**src/rtl/label_ram_arb.sv**
```systemverilog
// Label RAM port arbiter: tracks the VGA read address during active video and
// grants round-robin writes from two writers during blanking, capped per window.
module label_ram_arb #(
    parameter int AW     = 8,
    parameter int DW     = 8,
    parameter int MAX_WR = 16
) (
    input  logic          px_clk,
    input  logic          rst,
    input  logic          blank,
    input  logic [AW-1:0] vga_addr,
    input  logic          req0,
    input  logic          req1,
    input  logic [AW-1:0] addr0,
    input  logic [AW-1:0] addr1,
    input  logic [DW-1:0] din0,
    input  logic [DW-1:0] din1,
    output logic          ack0,
    output logic          ack1,
    output logic [AW-1:0] ram_addr,
    output logic          ram_we,
    output logic [DW-1:0] ram_din,
    output logic [7:0]    wr_cnt
);

    // state | meaning
    // VIDEO | active video, ram_addr follows vga_addr, no writes
    // IDLE  | blanking, waiting for a request (or cap reached)
    // WRITE | write issued last edge; ram_we drops, count advances
    typedef enum logic [1:0] {VIDEO, IDLE, WRITE} state_t;

    localparam logic [7:0] MAX_WR_C = 8'(MAX_WR);

    state_t        state, state_nxt;
    logic          last_grant, last_nxt;
    logic          grant1;
    logic [AW-1:0] addr_nxt;
    logic [DW-1:0] din_nxt;
    logic          we_nxt, ack0_nxt, ack1_nxt;
    logic [7:0]    cnt_nxt;

    always_ff @(posedge px_clk or posedge rst) begin
        if (rst) begin
            state      <= VIDEO;
            last_grant <= 1'b1;
            ram_addr   <= '0;
            ram_din    <= '0;
            ram_we     <= 1'b0;
            ack0       <= 1'b0;
            ack1       <= 1'b0;
            wr_cnt     <= '0;
        end else begin
            state      <= state_nxt;
            last_grant <= last_nxt;
            ram_addr   <= addr_nxt;
            ram_din    <= din_nxt;
            ram_we     <= we_nxt;
            ack0       <= ack0_nxt;
            ack1       <= ack1_nxt;
            wr_cnt     <= cnt_nxt;
        end
    end

    always_comb begin
        state_nxt = state;
        last_nxt  = last_grant;
        addr_nxt  = ram_addr;
        din_nxt   = ram_din;
        we_nxt    = 1'b0;
        ack0_nxt  = 1'b0;
        ack1_nxt  = 1'b0;
        cnt_nxt   = wr_cnt;
        // writer 1 wins when alone or when writer 0 held the last grant
        grant1    = req1 && (!req0 || !last_grant);

        case (state)
            VIDEO: begin
                addr_nxt = vga_addr;
                if (blank) begin
                    state_nxt = IDLE;
                    cnt_nxt   = '0;
                end
            end
            IDLE: begin
                if (!blank) begin
                    state_nxt = VIDEO;
                    addr_nxt  = vga_addr;
                end else if ((wr_cnt < MAX_WR_C) && (req0 || req1)) begin
                    state_nxt = WRITE;
                    we_nxt    = 1'b1;
                    if (grant1) begin
                        addr_nxt = addr1;
                        din_nxt  = din1;
                        ack1_nxt = 1'b1;
                        last_nxt = 1'b1;
                    end else begin
                        addr_nxt = addr0;
                        din_nxt  = din0;
                        ack0_nxt = 1'b1;
                        last_nxt = 1'b0;
                    end
                end
            end
            WRITE: begin
                if (wr_cnt < MAX_WR_C)
                    cnt_nxt = wr_cnt + 8'd1;
                // leaving for VIDEO reloads the read address so the first video cycle is valid
                if (blank) begin
                    state_nxt = IDLE;
                end else begin
                    state_nxt = VIDEO;
                    addr_nxt  = vga_addr;
                end
            end
            default: state_nxt = VIDEO;
        endcase
    end

endmodule

```
**config.mk**
```make
export PLATFORM = asap7
export DESIGN_NAME = label_ram_arb
export DESIGN_NICKNAME = d
export VERILOG_FILES = /design/src/rtl/label_ram_arb.sv
export SDC_FILE = /design/constraint.sdc
export NUM_CORES = 1
export LEC_CHECK = 0
export BUFFER_PORTS_ARGS = -buffer_cell BUFx2_ASAP7_75t_R
export CORE_ASPECT_RATIO = 1.1
export CORE_MARGIN = 1.5
export CORE_UTILIZATION = 35
export CORNER = TC
export DETAILED_ROUTE_END_ITERATION = 8
export GPL_TIMING_DRIVEN = 0
export HOLD_SLACK_MARGIN = 15.0
export SYNTH_ARGS = -nofsm -noshare
export SYNTH_HDL_FRONTEND = slang
export SYNTH_SLANG_ARGS = --single-unit
```
**constraint.sdc**
```tcl
# times in ps, capacitances in fF
create_clock -name px_clk -period 225 [get_ports px_clk]
set_input_delay 22.5 -clock px_clk [delete_from_list [all_inputs] [get_ports px_clk]]
set_output_delay 22.5 -clock px_clk [all_outputs]
set_load 1 [all_outputs]
```
=== Word-level counts from Yosys, hierarchy flattened ===
Index checks and enable logic that the tools add are counted.

* $add $sub $neg: 1
* $lt $le $gt $ge: 1
* Equal/unequal tests: 6
* Muxes and demuxes: 25
* Reductions and logical operators: 13

{| class="wikitable"
|+ Operators by type and width
! kind !! number
|-
| two-way mux 8 bit || 7
|-
| one-hot mux 8 bit (3 select lines) || 1
|-
| one-hot mux 8 bit (2 select lines) || 1
|-
| two-way mux 1 bit || 12
|-
| AND reduction 3 bit || 3
|-
| adder 8 x 1 -> 8 bit (second input constant) || 1
|-
| less-than comparator 8 x 5 -> 1 bit (second input constant) || 1
|-
| two-way mux 2 bit || 3
|-
| != test 2 bit (second input constant) || 3
|-
| one-hot mux 2 bit (3 select lines) || 1
|-
| != test 3 bit (second input constant) || 1
|-
| nonzero test 3 bit || 1
|-
| equality test 2 x 1 -> 1 bit (second input constant) || 1
|-
| equality test 2 bit (second input constant) || 1
|-
| logical AND 1 bit || 2
|-
| zero test 1 bit || 2
|-
| zero test 2 bit || 1
|-
| logical OR 1 bit || 2
|-
| AND reduction 2 bit || 1
|-
| nonzero test 2 bit || 1
|}

* Register bits: 30
* Logic and storage cells: 54

=== Longest topological paths before layout ===
Gate-level depths: netlist (run 1).

* Depth in word-level cells: 7
* Gate-level depth with buffers: 6
* Depth with buffers taken out: 4

=== Worst setup path after synthesis (run 1) ===
No wires, ideal clock.

* Kind: register to register
* Start point: reg wr_cnt[4]
* End point: reg wr_cnt[4]
* Library setup time: 27.3 ps
* Arrival time: 197.0 ps
* Data required time: 197.7 ps
* Setup slack: 0.8 ps
* Stages on the path, launching flop included: 5
* Clock period less this slack: 224.2 ps
* Path through: DFFASRHQNx1 -> AND4x2 -> AND5x1 -> NAND2x1 -> AOI21x1

* Word-level cells in the longest chain between the ends: 3
* Elaborated cells on any way between the ends: 6
* Those cells by class: add/sub: 1; order compare: 1; eq/ne: 1; mux: 2; reduce/logical: 1

{| class="wikitable"
|+ RTL lines
! item !! line !! RTL
|-
| from (decl) || 23 || <nowiki>output logic [7:0] wr_cnt</nowiki>
|-
| from (signal assigned) || 60 || <nowiki>wr_cnt <= cnt_nxt;</nowiki>
|-
| adder 8 x 1 -> 8 bit / less-than comparator 8 x 5 -> 1 bit (equally long branches) || 106, 105 ||
|-
| two-way mux 8 bit / != test 2 bit (equally long branches) || n/a ||
|-
| one-hot mux 8 bit (2 select lines) / AND reduction 3 bit (equally long branches) || n/a ||
|}

Several ways; a longest one is shown, not always the timed one. The select of a mux whose other input is x is not followed.
A chain may end at the register's enable or synchronous reset.

=== Worst setup path in the final report (run 1) ===
* Start point: reg wr_cnt[4]
* End point: reg ram_addr[5]

* Word-level cells in the longest chain between the ends: 4

{| class="wikitable"
|+ RTL lines
! item !! line !! RTL
|-
| less-than comparator 8 x 5 -> 1 bit || 88 || <nowiki>end else if ((wr_cnt < MAX_WR_C) && (req0 || req1)) begin</nowiki>
|-
| logical AND 1 bit || 88 ||
|-
| != test 3 bit (no line) || n/a ||
|-
| AND reduction 3 bit (no line) || n/a ||
|-
| to (signal assigned) || 55 || <nowiki>ram_addr <= addr_nxt;</nowiki>
|-
| to (decl) || 20 || <nowiki>output logic [AW-1:0] ram_addr,</nowiki>
|}

No other way between the ends.

==> results_dict.tcl, run 1 <==
set metrics [dict create \
    cts_buffer_depth 2 \
    routed_via_density 5.63 \
    regToRegEndpoint "ram_addr[5]$_DFFE_PP0P_" \
    worst_hold_slack_across_all_endpoints_ps 19.5 \
    register_area_um2 11.4 \
    critPathTopFamily "compound AO/OA/AOI/OAI gates" \
    dp_hpwl_um 471 \
    powerDensity_mw_per_mm2 11600 \
    timing_worst_slew_pin_value_ps 257 \
    reg2regPathDepth 4 \
    grt.overflow.total 0 \
    routed-wl-m3_um 280 \
    place_worst_setup_slack_ps -14.0 \
    route.antenna.remaining_nets 0 \
    worstReg2RegStart "wr_cnt[4]$_DFFE_PP0P_" \
    final.period_utilization_pct 102 \
    ys_ff_latch 30 \
    leakagePower_nw 25.6 \
    ports 72 \
    finalNetCount 352 \
    min-delay-path-class "input pin to register" \
    synth_largest_type_area_fraction_pct 45.9 \
    failed_checks "negative setup slack" \
    worst_ir_drop_vdd_v 0.00227 \
    m3_usage_pct 11.4 \
    critical-path-max-stage-delay_ps 69 \
    fmaxAchievable_mhz 4370 \
    firstDrtPassIters 2 \
    m2_usage_pct 11.0 \
    synth.top_cells.by_area "DFFASRHQNx1 (46%), OA211x2 (7.5%), INVx1 (5.6%), NAND2x1 (5.3%), AO221x1 (4.7%)" \
    critical_path.cell_chain "AND4x2, AO211x2, OA211x2, AO22x2" \
    worstSetupStartpoint "wr_cnt[4]$_DFFE_PP0P_" \
    drive_above_1_share_pct 53.4 \
    yosysUniqueCellTypes 31 \
    numPortBuffers 70 \
    clock_latency_ps 49 \
    grt_setup_unrepaired "true" \
    ctsHtreeMaxLevel 2 \
    timing.critical_path.from_type "register" \
    crit_path_max_fanout 6 \
    path_depth 4 \
    global_route_wire_length_before_repair_um 951 \
    clock_tree.root_cell "BUFx2" \
    yosysTopAreaCell "DFFASRHQNx1" \
    multi_input_area_um2 11.6 \
    drv_cap 0 \
    timing.critical_path.arrival_ps 262 \
    cts_tree "built" \
    end_kind "register" \
    diodes 0 \
    ys_seq_area_share_pct 45.9 \
    grt.busiest_layer "M3" \
    cp_capture_point "ram_addr[5]$_DFFE_PP0P_" \
    design.die.area_um2 130 \
    core_region_area_um2 69.1 \
    layout_setup_ws_ps -3.95 \
    routed_wl_um 615 \
    synth-async-reset-ratio_pct 100 \
    synth_area_um2 24.8 \
    layout.filler_cells 438 \
    remaining_drc_errors 0 \
    number_of_global_route_vias_before_repair 2078 \
    syn-instance-count 174 \
    r2r_slack_ps -4 \
    rows 32 \
    wl_m4_um 45 \
    route.detailed.wl_per_inst_um 1.66 \
    clkTransAtPathRegs_ps 27 \
    critical_path_required_ps 258 \
    start_util_pct 35.9 \
    drt_iter0_markers 28 \
    groute.layer.m4.usage_pct 2.38 \
    ys_dominant_reg_cell "DFFASRHQNx1" \
    most_frequent_cell_after_synthesis "INVx1" \
    minimum_period_implied_by_the_final_worst_setup_slack_ps 229 \
    die_y_um 11.8 \
    slew_viol_final 0 \
    fin_skew_ps 3.90 \
    areaGrowthSynthToFinish_pct 45.5 \
    gpl.final_weighted_congestion 0.522 \
    critical_path.n_buffers_inverters 0 \
    slew_headroom_pct 19.7 \
    num_vias 2090 \
    numCtsBuffers 5 \
    worst-setup-path-type "register to register" \
    tritoncts_num_sinks 30 \
    synthesis.area_per_instance_um2 0.143 \
    number_of_hold_violations_in_the_final_report 0 \
    m2Wirelength_um 224 \
    post_synth_most_frequent_cells "INVx1 (32), DFFASRHQNx1 (30), OA211x2 (16)" \
    slowest_stage "DFFASRHQNx1" \
    setup-violations-final 8 \
    fp.dieW_um 11.0 \
    status "finished, violations left" \
    grtUsageTotal_pct 5.77 \
    synth.yosys.warnings 1 \
    pin_count_of_the_biggest_net_entering_global_routing 31 \
]
how the worst min path moves through the flow:
stage	endpoint	start	slack, ps	depth (start not counted)
final	ram_addr[6]$_DFFE_PP0P_	vga_addr[6]	19	3
after global routing	ram_addr[6]$_DFFE_PP0P_	vga_addr[6]	15	3
after CTS	ram_addr[5]$_DFFE_PP0P_	vga_addr[5]	17	3
after detailed placement	state[0]$_DFFE_PP0P_	blank	54	2
after global placement	state[0]$_DFFE_PP0P_	blank	53	2
after floorplan	state[0]$_DFFE_PP0P_	blank	31	1
cells by family (layout without fill, tap and decap cells):
logic type      after synthesis  after routing  synth area share [%]
compound gates               56             57                  27.0
xor+xnor                      2              2                  1.35
buf+inv                      42            145                  9.17
flops                        30             30                  45.9
other cells                   1             30                 0.176
simple gates                 43             43                  16.4
worst min-delay path: stages:
cell	delay [ps]
BUFx2	15
OA211x2	29
AO22x2	20
placed cells by master (no fill, tap or decap), types with 2 or more instances in the layout:
cell type / count
AO21x1: 10
AO211x2: 2
NOR2x1: 8
OA211x2: 16
DFFASRHQNx1: 30
OA21x2: 8
INVx1: 32
BUFx2: 100
AND3x1: 2
AND2x2: 9
AO221x1: 8
AO22x2: 8
OR2x2: 2
NAND2x1: 14
BUFx6f: 3
TIEHIx1: 30
AOI21x1: 2
BUFx3: 8
NOR3x1: 2
state kept, by name (all words and copies together) (netlist names):
signal	cells
ram_addr	8
ram_din	8
wr_cnt	8
state	2
ack0	1
ack1	1
last_grant	1
ram_we	1
report_power, final:
part           leakage [nW]  internal, W  switching, W   total, W
clock                 0.477    0.0000313     0.0000492  0.0000805
sequential             5.02     0.000158     0.0000151   0.000173
combinational          20.1    0.0000910     0.0000744   0.000165
cell type report:
type                    instances  area share, %
multi-input cells             102           32.1
flip-flops and latches         30           31.5
repair buffers                 96           19.7
well taps                      64           5.17
inverters                      34           4.24
tie cells                      30           3.64
plain buffers                   8           2.26
clock buffers                   7           1.41
metrics by stage:
step	util [%]	power, W	cells	instance area, µm²	TNS [ps]
after global routing	52.3	0.000438	371	36.1	-77.1
after floorplan	-	0.000283	203	26.1	0
after global placement	47.8	0.000334	337	33.0	-133
after detailed placement	47.8	0.000336	337	33.0	-128
final	52.3	0.000419	371	36.1	-17.6
after CTS	51.7	0.000424	369	35.7	-22.7
layer usage:
metal | vias to the layer above | part of all wire, %
M7 | - | 0
M3 | 112 | 46
M4 | 53 | 7.3
M5 | 0 | 10
M2 | 1099 | 36
M6 | 0 | 0
M1 | 826 | -
timing repair:
action                                  in CTS  in global routing
pin swaps                                    9                  8
gates cloned                                 1                  0
endpoints found under the setup margin      19                 18
hold buffers                                18                  1
resized for setup                            2                  3
hold endpoints to repair                    17                  1
setup buffers                                6                  1
Note: power is estimated with default switching activity, not from simulation.
==> inputs of run 2 (changes only) <==
- BUFFER_PORTS_ARGS: -buffer_cell BUFx2_ASAP7_75t_R -> -buffer_cell BUFx3_ASAP7_75t_R
==> run 2 against run 1 <==
The flow still finishes with violations (negative setup slack). Final cell count rose by 4.0%. Clock power rose by 39%. Clock skew decreased by 0.14 ps. Fmax fell by 1.1%. Sequential power about the same. Largest cell class unchanged. Register-to-register slack worse by 2 ps. Core utilization increased by 3.9 points. Routed wire length up 4.7%. First-iteration DRC count up 96%. Final area grew 7.4%. Critical endpoint unchanged. Critical path type unchanged.
==> results_dict.tcl, run 2 (synthesized netlist as in run 1, its figures left out) <==
set metrics [dict create \
    status "finished, violations left" \
    failed_checks "negative setup slack" \
    minimum_period_implied_by_the_final_worst_setup_slack_ps 231 \
    p_switching_w 0.000146 \
    critical_path_required_ps 258 \
    grt_setup_unrepaired "true" \
    worstHoldEndpoint "state[0]$_DFFE_PP0P_" \
    placedCellCount 337 \
    worst_hold_startpoint "req1" \
    m2_usage_pct 11.7 \
    setup-violations-final 17 \
    layout.filler_cells 435 \
    ctsHtreeMaxLevel 2 \
    route.detailed.wl_per_inst_um 1.67 \
    core_region_area_um2 69.1 \
    slowest_stage "DFFASRHQNx1" \
    final.period_utilization_pct 103 \
    mostFrequentLayoutCell "BUFx3" \
    reg2regPathDepth 4 \
    rows 32 \
    ports 72 \
    regToRegEndpoint "ram_addr[5]$_DFFE_PP0P_" \
    grt.busiest_layer "M2" \
    cts_buffer_depth 2 \
    groute.layer.m4.usage_pct 2.11 \
    power_frac_clock_pct 23.5 \
    num_vias 2212 \
    r2r_slack_ps -6 \
    grt.overflow.total 0 \
    die_y_um 11.8 \
    critical_path.cell_chain "AND4x2, AO211x2, OA211x2, AO22x2" \
    fin_skew_ps 3.76 \
    finalNetCount 366 \
    seq_pwr_share_pct 36.6 \
    slew_viol_final 0 \
    end_kind "register" \
    pin_count_of_the_biggest_net_entering_global_routing 31 \
    timing.critical_path.from_type "register" \
    clock_latency_ps 49 \
    leakagePower_nw 30.5 \
    timing.critical_path.arrival_ps 264 \
    worst_ir_drop_vdd_v 0.00262 \
    m3_usage_pct 11.1 \
    drive_above_1_share_pct 55.9 \
    fmaxAchievable_mhz 4320 \
    final_cell_mix "BUFx3 (82), BUFx2 (37), INVx1 (32)" \
    min-delay-path-class "input pin to register" \
    remaining_drc_errors 0 \
    number_of_global_route_vias_before_repair 2099 \
    worst-setup-path-type "register to register" \
    timing_worst_slew_pin_value_ps 266 \
    areaGrowthSynthToFinish_pct 56.3 \
    critPathTopFamily "compound AO/OA/AOI/OAI gates" \
    route.antenna.remaining_nets 0 \
    gpl.final_weighted_congestion 0.519 \
    critical-path-max-stage-delay_ps 70 \
    start_util_pct 35.9 \
    powerDensity_mw_per_mm2 12300 \
    design.die.area_um2 130 \
    fp.dieW_um 11.0 \
    top_regs "ram_addr: 8 flops, ram_din: 8 flops, wr_cnt: 8 flops" \
    grtUsageTotal_pct 5.81 \
    cts_tree "built" \
    finalCoreUtilization_pct 56.1 \
    comb_power_share_pct 39.9 \
    worstReg2RegStart "wr_cnt[7]$_DFFE_PP0P_" \
    numPortBuffers 70 \
    diodes 0 \
    clock_tree.root_cell "BUFx2" \
    global_route_wire_length_before_repair_um 962 \
    firstDrtPassIters 4 \
    crit_path_max_fanout 6 \
    number_of_hold_violations_in_the_final_report 0 \
    drt_iter0_markers 55 \
    dp_hpwl_um 468 \
    clkTransAtPathRegs_ps 28 \
    slew_headroom_pct 16.8 \
    routed_wl_um 644 \
    tritoncts_num_sinks 30 \
    critical_path.n_buffers_inverters 0 \
    multi_input_area_um2 11.7 \
    layout_setup_ws_ps -6.44 \
    drv_cap 0 \
    intPower_w 0.000329 \
    register_area_um2 11.4 \
    p_sw_share_pct 30.7 \
    final_cells 386 \
    numCtsBuffers 5 \
    routed_via_density 5.73 \
    holdPathStages 4 \
]
-- run 2: per-stage QoR --
step / total power (W) / area (µm²) / TNS (ps) / hold WS, ps / setup WS, ps
4_1_cts: 0.000470 / 37.1 / -41.1 / 15.8 / -5.06
2_1_floorplan: 0.000283 / 26.1 / 0 / 30.9 / 0.794
3_3_place_gp: 0.000349 / 34.1 / -130 / 50.2 / -14.5
3_5_place_dp: 0.000350 / 34.1 / -153 / 50.8 / -15.3
5_1_grt: 0.000495 / 38.8 / -176 / 18.1 / -12.7
6_report: 0.000475 / 38.8 / -72.2 / 20.9 / -6.44
-- run 2: how the worst max path moves through the flow --
stage / to / from / cells past startpoint
2_1_floorplan: wr_cnt[4]$_DFFE_PP0P_ / wr_cnt[4]$_DFFE_PP0P_ / 4
3_3_place_gp: ram_addr[7]$_DFFE_PP0P_ / wr_cnt[4]$_DFFE_PP0P_ / 4
3_5_place_dp: ram_addr[7]$_DFFE_PP0P_ / wr_cnt[4]$_DFFE_PP0P_ / 4
4_1_cts: ram_addr[2]$_DFFE_PP0P_ / wr_cnt[5]$_DFFE_PP0P_ / 4
5_1_grt: ram_addr[2]$_DFFE_PP0P_ / wr_cnt[6]$_DFFE_PP0P_ / 4
6_report: ram_addr[5]$_DFFE_PP0P_ / wr_cnt[7]$_DFFE_PP0P_ / 4
-- run 2: repair_timing --
action                                 4_1_cts  5_1_grt
hold buffers                                18        8
setup buffers                                6        6
setup endpoints to repair                   19       17
gates resized for setup                      2        7
pin swaps                                    8        6
endpoints found under the hold margin       17        8
gates cloned                                 1        2
-- run 2: layer usage --
metal,vias to the layer above,wire [µm],share of wire (%)
M1,855,-,-
M2,1183,250,39
M3,121,286,44
M4,53,37,5.7
M5,0,69,11
M6,0,0,0
M7,-,0,0
-- run 2: power groups by stage --
stage | Sequential [W] | Clock [W] | Combinational [W]
CTS | 0.000173 | 0.000115 | 0.000182
global route | 0.000176 | 0.000119 | 0.000200
floorplan | 0.000176 | 0 | 0.000107
global placement | 0.000177 | 0 | 0.000172
detailed placement | 0.000177 | 0 | 0.000172
finish | 0.000174 | 0.000112 | 0.000189
-- run 2: final cells by class --
type                    instances  area share, %
flip-flops and latches         30           29.3
clock buffers                   8           2.11
repair buffers                110           24.1
inverters                      34           3.95
well taps                      64           4.82
tie cells                      30           3.39
plain buffers                   8           2.11
multi-input cells             102           30.2
-- run 2: worst reg2reg max path: cells and delay by family, from the launching register on --
family,cells,stage delay (ps)
AO/OA/AOI/OAI,3,91
AND/OR/NAND/NOR,1,54
flip-flops,1,70
==> inputs of run 3 (changes only) <==
==> constraint.sdc (replaced) <==
# times in ps, capacitances in fF
create_clock -name px_clk -period 225 [get_ports px_clk]
set_input_delay 11.25 -clock px_clk [delete_from_list [all_inputs] [get_ports px_clk]]
set_output_delay 11.25 -clock px_clk [all_outputs]
set_load 1 [all_outputs]
==> run 3 against run 2 <==
The run still ends with negative setup slack unresolved. Register-to-register slack barely moved. Clock power barely moved. Routed wire length up 1.4%. Final cell count rose by 4.7%. Sequential cell count unchanged. First-iteration DRC count decreased by 44%. Final area up 3.4%. Clock skew rose by 0.23 ps.
==> results_dict.tcl, run 3 (synthesized netlist as in run 1, its figures left out) <==
set metrics [dict create \
    status "finished, violations left" \
    failed_checks "negative setup slack" \
    grt_setup_unrepaired "true" \
    final_cells 404 \
    critical_path_required_ps 258 \
    place_worst_setup_slack_ps -15.3 \
    worstSetupStartpoint "wr_cnt[7]$_DFFE_PP0P_" \
    leakagePower_nw 31.7 \
    ctsHtreeMaxLevel 2 \
    routed-wl-m3_um 299 \
    end_kind "register" \
    route.antenna.remaining_nets 0 \
    clock_latency_ps 50 \
    final.period_utilization_pct 103 \
    worst_ir_drop_vdd_v 0.00263 \
    cts_buffer_depth 2 \
    tritoncts_num_sinks 30 \
    m2Wirelength_um 250 \
    grtUsageTotal_pct 5.93 \
    crit_path_max_fanout 6 \
    rows 32 \
    num_vias 2273 \
    core_region_area_um2 69.1 \
    ports 72 \
    design.die.area_um2 130 \
    setup-violations-final 17 \
    gpl.final_weighted_congestion 0.519 \
    worst_hold_startpoint "addr1[0]" \
    drt_iter0_markers 31 \
    areaGrowthSynthToFinish_pct 61.5 \
    slew_headroom_pct 17.9 \
    top_regs "ram_addr: 8 flops, ram_din: 8 flops, wr_cnt: 8 flops" \
    layout_setup_ws_ps -6.93 \
    minimum_period_implied_by_the_final_worst_setup_slack_ps 232 \
    clock_tree.root_cell "BUFx2" \
    fp.dieW_um 11.0 \
    firstDrtPassIters 3 \
    clkTransAtPathRegs_ps 29 \
    numCtsBuffers 5 \
    global_route_wire_length_before_repair_um 988 \
    routed_via_density 5.63 \
    die_y_um 11.8 \
    finalNetCount 384 \
    final_cell_mix "BUFx3 (82), BUFx2 (55), INVx1 (32)" \
    remaining_drc_errors 0 \
    numPortBuffers 70 \
    route.detailed.wl_per_inst_um 1.62 \
    start_util_pct 35.9 \
    p_sw_share_pct 30.8 \
    timing.critical_path.arrival_ps 265 \
    powerDensity_mw_per_mm2 12000 \
    finalCoreUtilization_pct 58.0 \
    seq_pwr_share_pct 36.1 \
    number_of_global_route_vias_before_repair 2178 \
    wl_m4_um 36 \
    number_of_hold_violations_in_the_final_report 0 \
    timing_worst_slew_pin_value_ps 263 \
    worstReg2RegStart "wr_cnt[7]$_DFFE_PP0P_" \
    slew_viol_final 0 \
    pin_count_of_the_biggest_net_entering_global_routing 31 \
    diodes 0 \
    placedCellCount 337 \
    drv_cap 0 \
    timing.critical_path.from_type "register" \
    grt.overflow.total 0 \
    comb_power_share_pct 40.5 \
    p_switching_w 0.000148 \
    min-delay-path-class "input pin to register" \
    intPower_w 0.000333 \
    dp_hpwl_um 468 \
    fmaxAchievable_mhz 4310 \
    cts_tree "built" \
    mostFrequentLayoutCell "BUFx3" \
    fin_skew_ps 3.99 \
    routed_wl_um 653 \
    power_frac_clock_pct 23.4 \
    drive_above_1_share_pct 58.2 \
    worst-setup-path-type "register to register" \
]
-- run 3: worst paths after layout --
kind,cells after the start,end,slack [ps]
max in group asynchronous,2,last_grant$_DFFE_PP1P_,102
min reg2reg,2,ram_din[0]$_DFFE_PP0P_,69
min,4,ram_addr[0]$_DFFE_PP0P_,17
max,4,ram_addr[5]$_DFFE_PP0P_,-7
max reg2reg,4,ram_addr[5]$_DFFE_PP0P_,-7
min in group asynchronous,2,ram_din[6]$_DFFE_PP0P_,19
-- run 3: critical path, stage by stage (launching register included) --
cell,delay (ps)
DFFASRHQNx1,70
AND4x2,54
AO211x2,40
OA211x2,29
AO22x2,21
-- run 3: stage by stage --
| stage | area (µm²) | power, W | TNS [ps] | hold WS (ps) |
|---|---|---|---|---|
| final | 40.1 | 0.000481 | -67.8 | 17.1 |
| after global routing | 40.1 | 0.000501 | -173 | 15.2 |
| after CTS | 38.4 | 0.000475 | -41.1 | 15.0 |
| after floorplan | 26.1 | 0.000283 | 0 | 19.7 |
| after global placement | 34.1 | 0.000349 | -130 | 38.9 |
| after detailed placement | 34.1 | 0.000350 | -153 | 39.6 |
-- run 3: repair_timing --
item	in CTS	in global routing
hold buffers	36	8
gates cloned	1	2
hold endpoints to repair	18	7
setup buffers	6	6
pin swaps	8	6
endpoints found under the setup margin	19	17
resized for setup	2	7
-- run 3: metal layers --
| layer | track usage [%] | part of all wire [%] | up-vias |
|---|---|---|---|
| M3 | 11.8 | 46 | 125 |
| M4 | 1.89 | 5.5 | 54 |
| M5 | 3.45 | 10 | 0 |
| M1 | - | - | 891 |
| M2 | 12.0 | 38 | 1203 |
| M6 | 0 | 0 | 0 |
| M7 | 0 | 0 | - |
-- run 3: area by class of cell --
type / instances / area (µm²)
Buffer: 8 / 0.816
Clock buffer: 8 / 0.816
Fill cell: 444 / 29.0
Inverter: 34 / 1.53
Multi-Input combinational cell: 102 / 11.7
Sequential cell: 30 / 11.4
Tap cell: 64 / 1.87
Tie cell: 30 / 1.31
Timing Repair Buffer: 128 / 10.7
-- run 3: power by group through the flow --
stage / Combinational, W / Clock, W / Sequential, W
after floorplan: 0.000107 / 0 / 0.000176
after global placement: 0.000172 / 0 / 0.000177
after detailed placement: 0.000172 / 0 / 0.000177
after CTS: 0.000188 / 0.000115 / 0.000173
after global routing: 0.000206 / 0.000119 / 0.000176
final: 0.000195 / 0.000112 / 0.000174
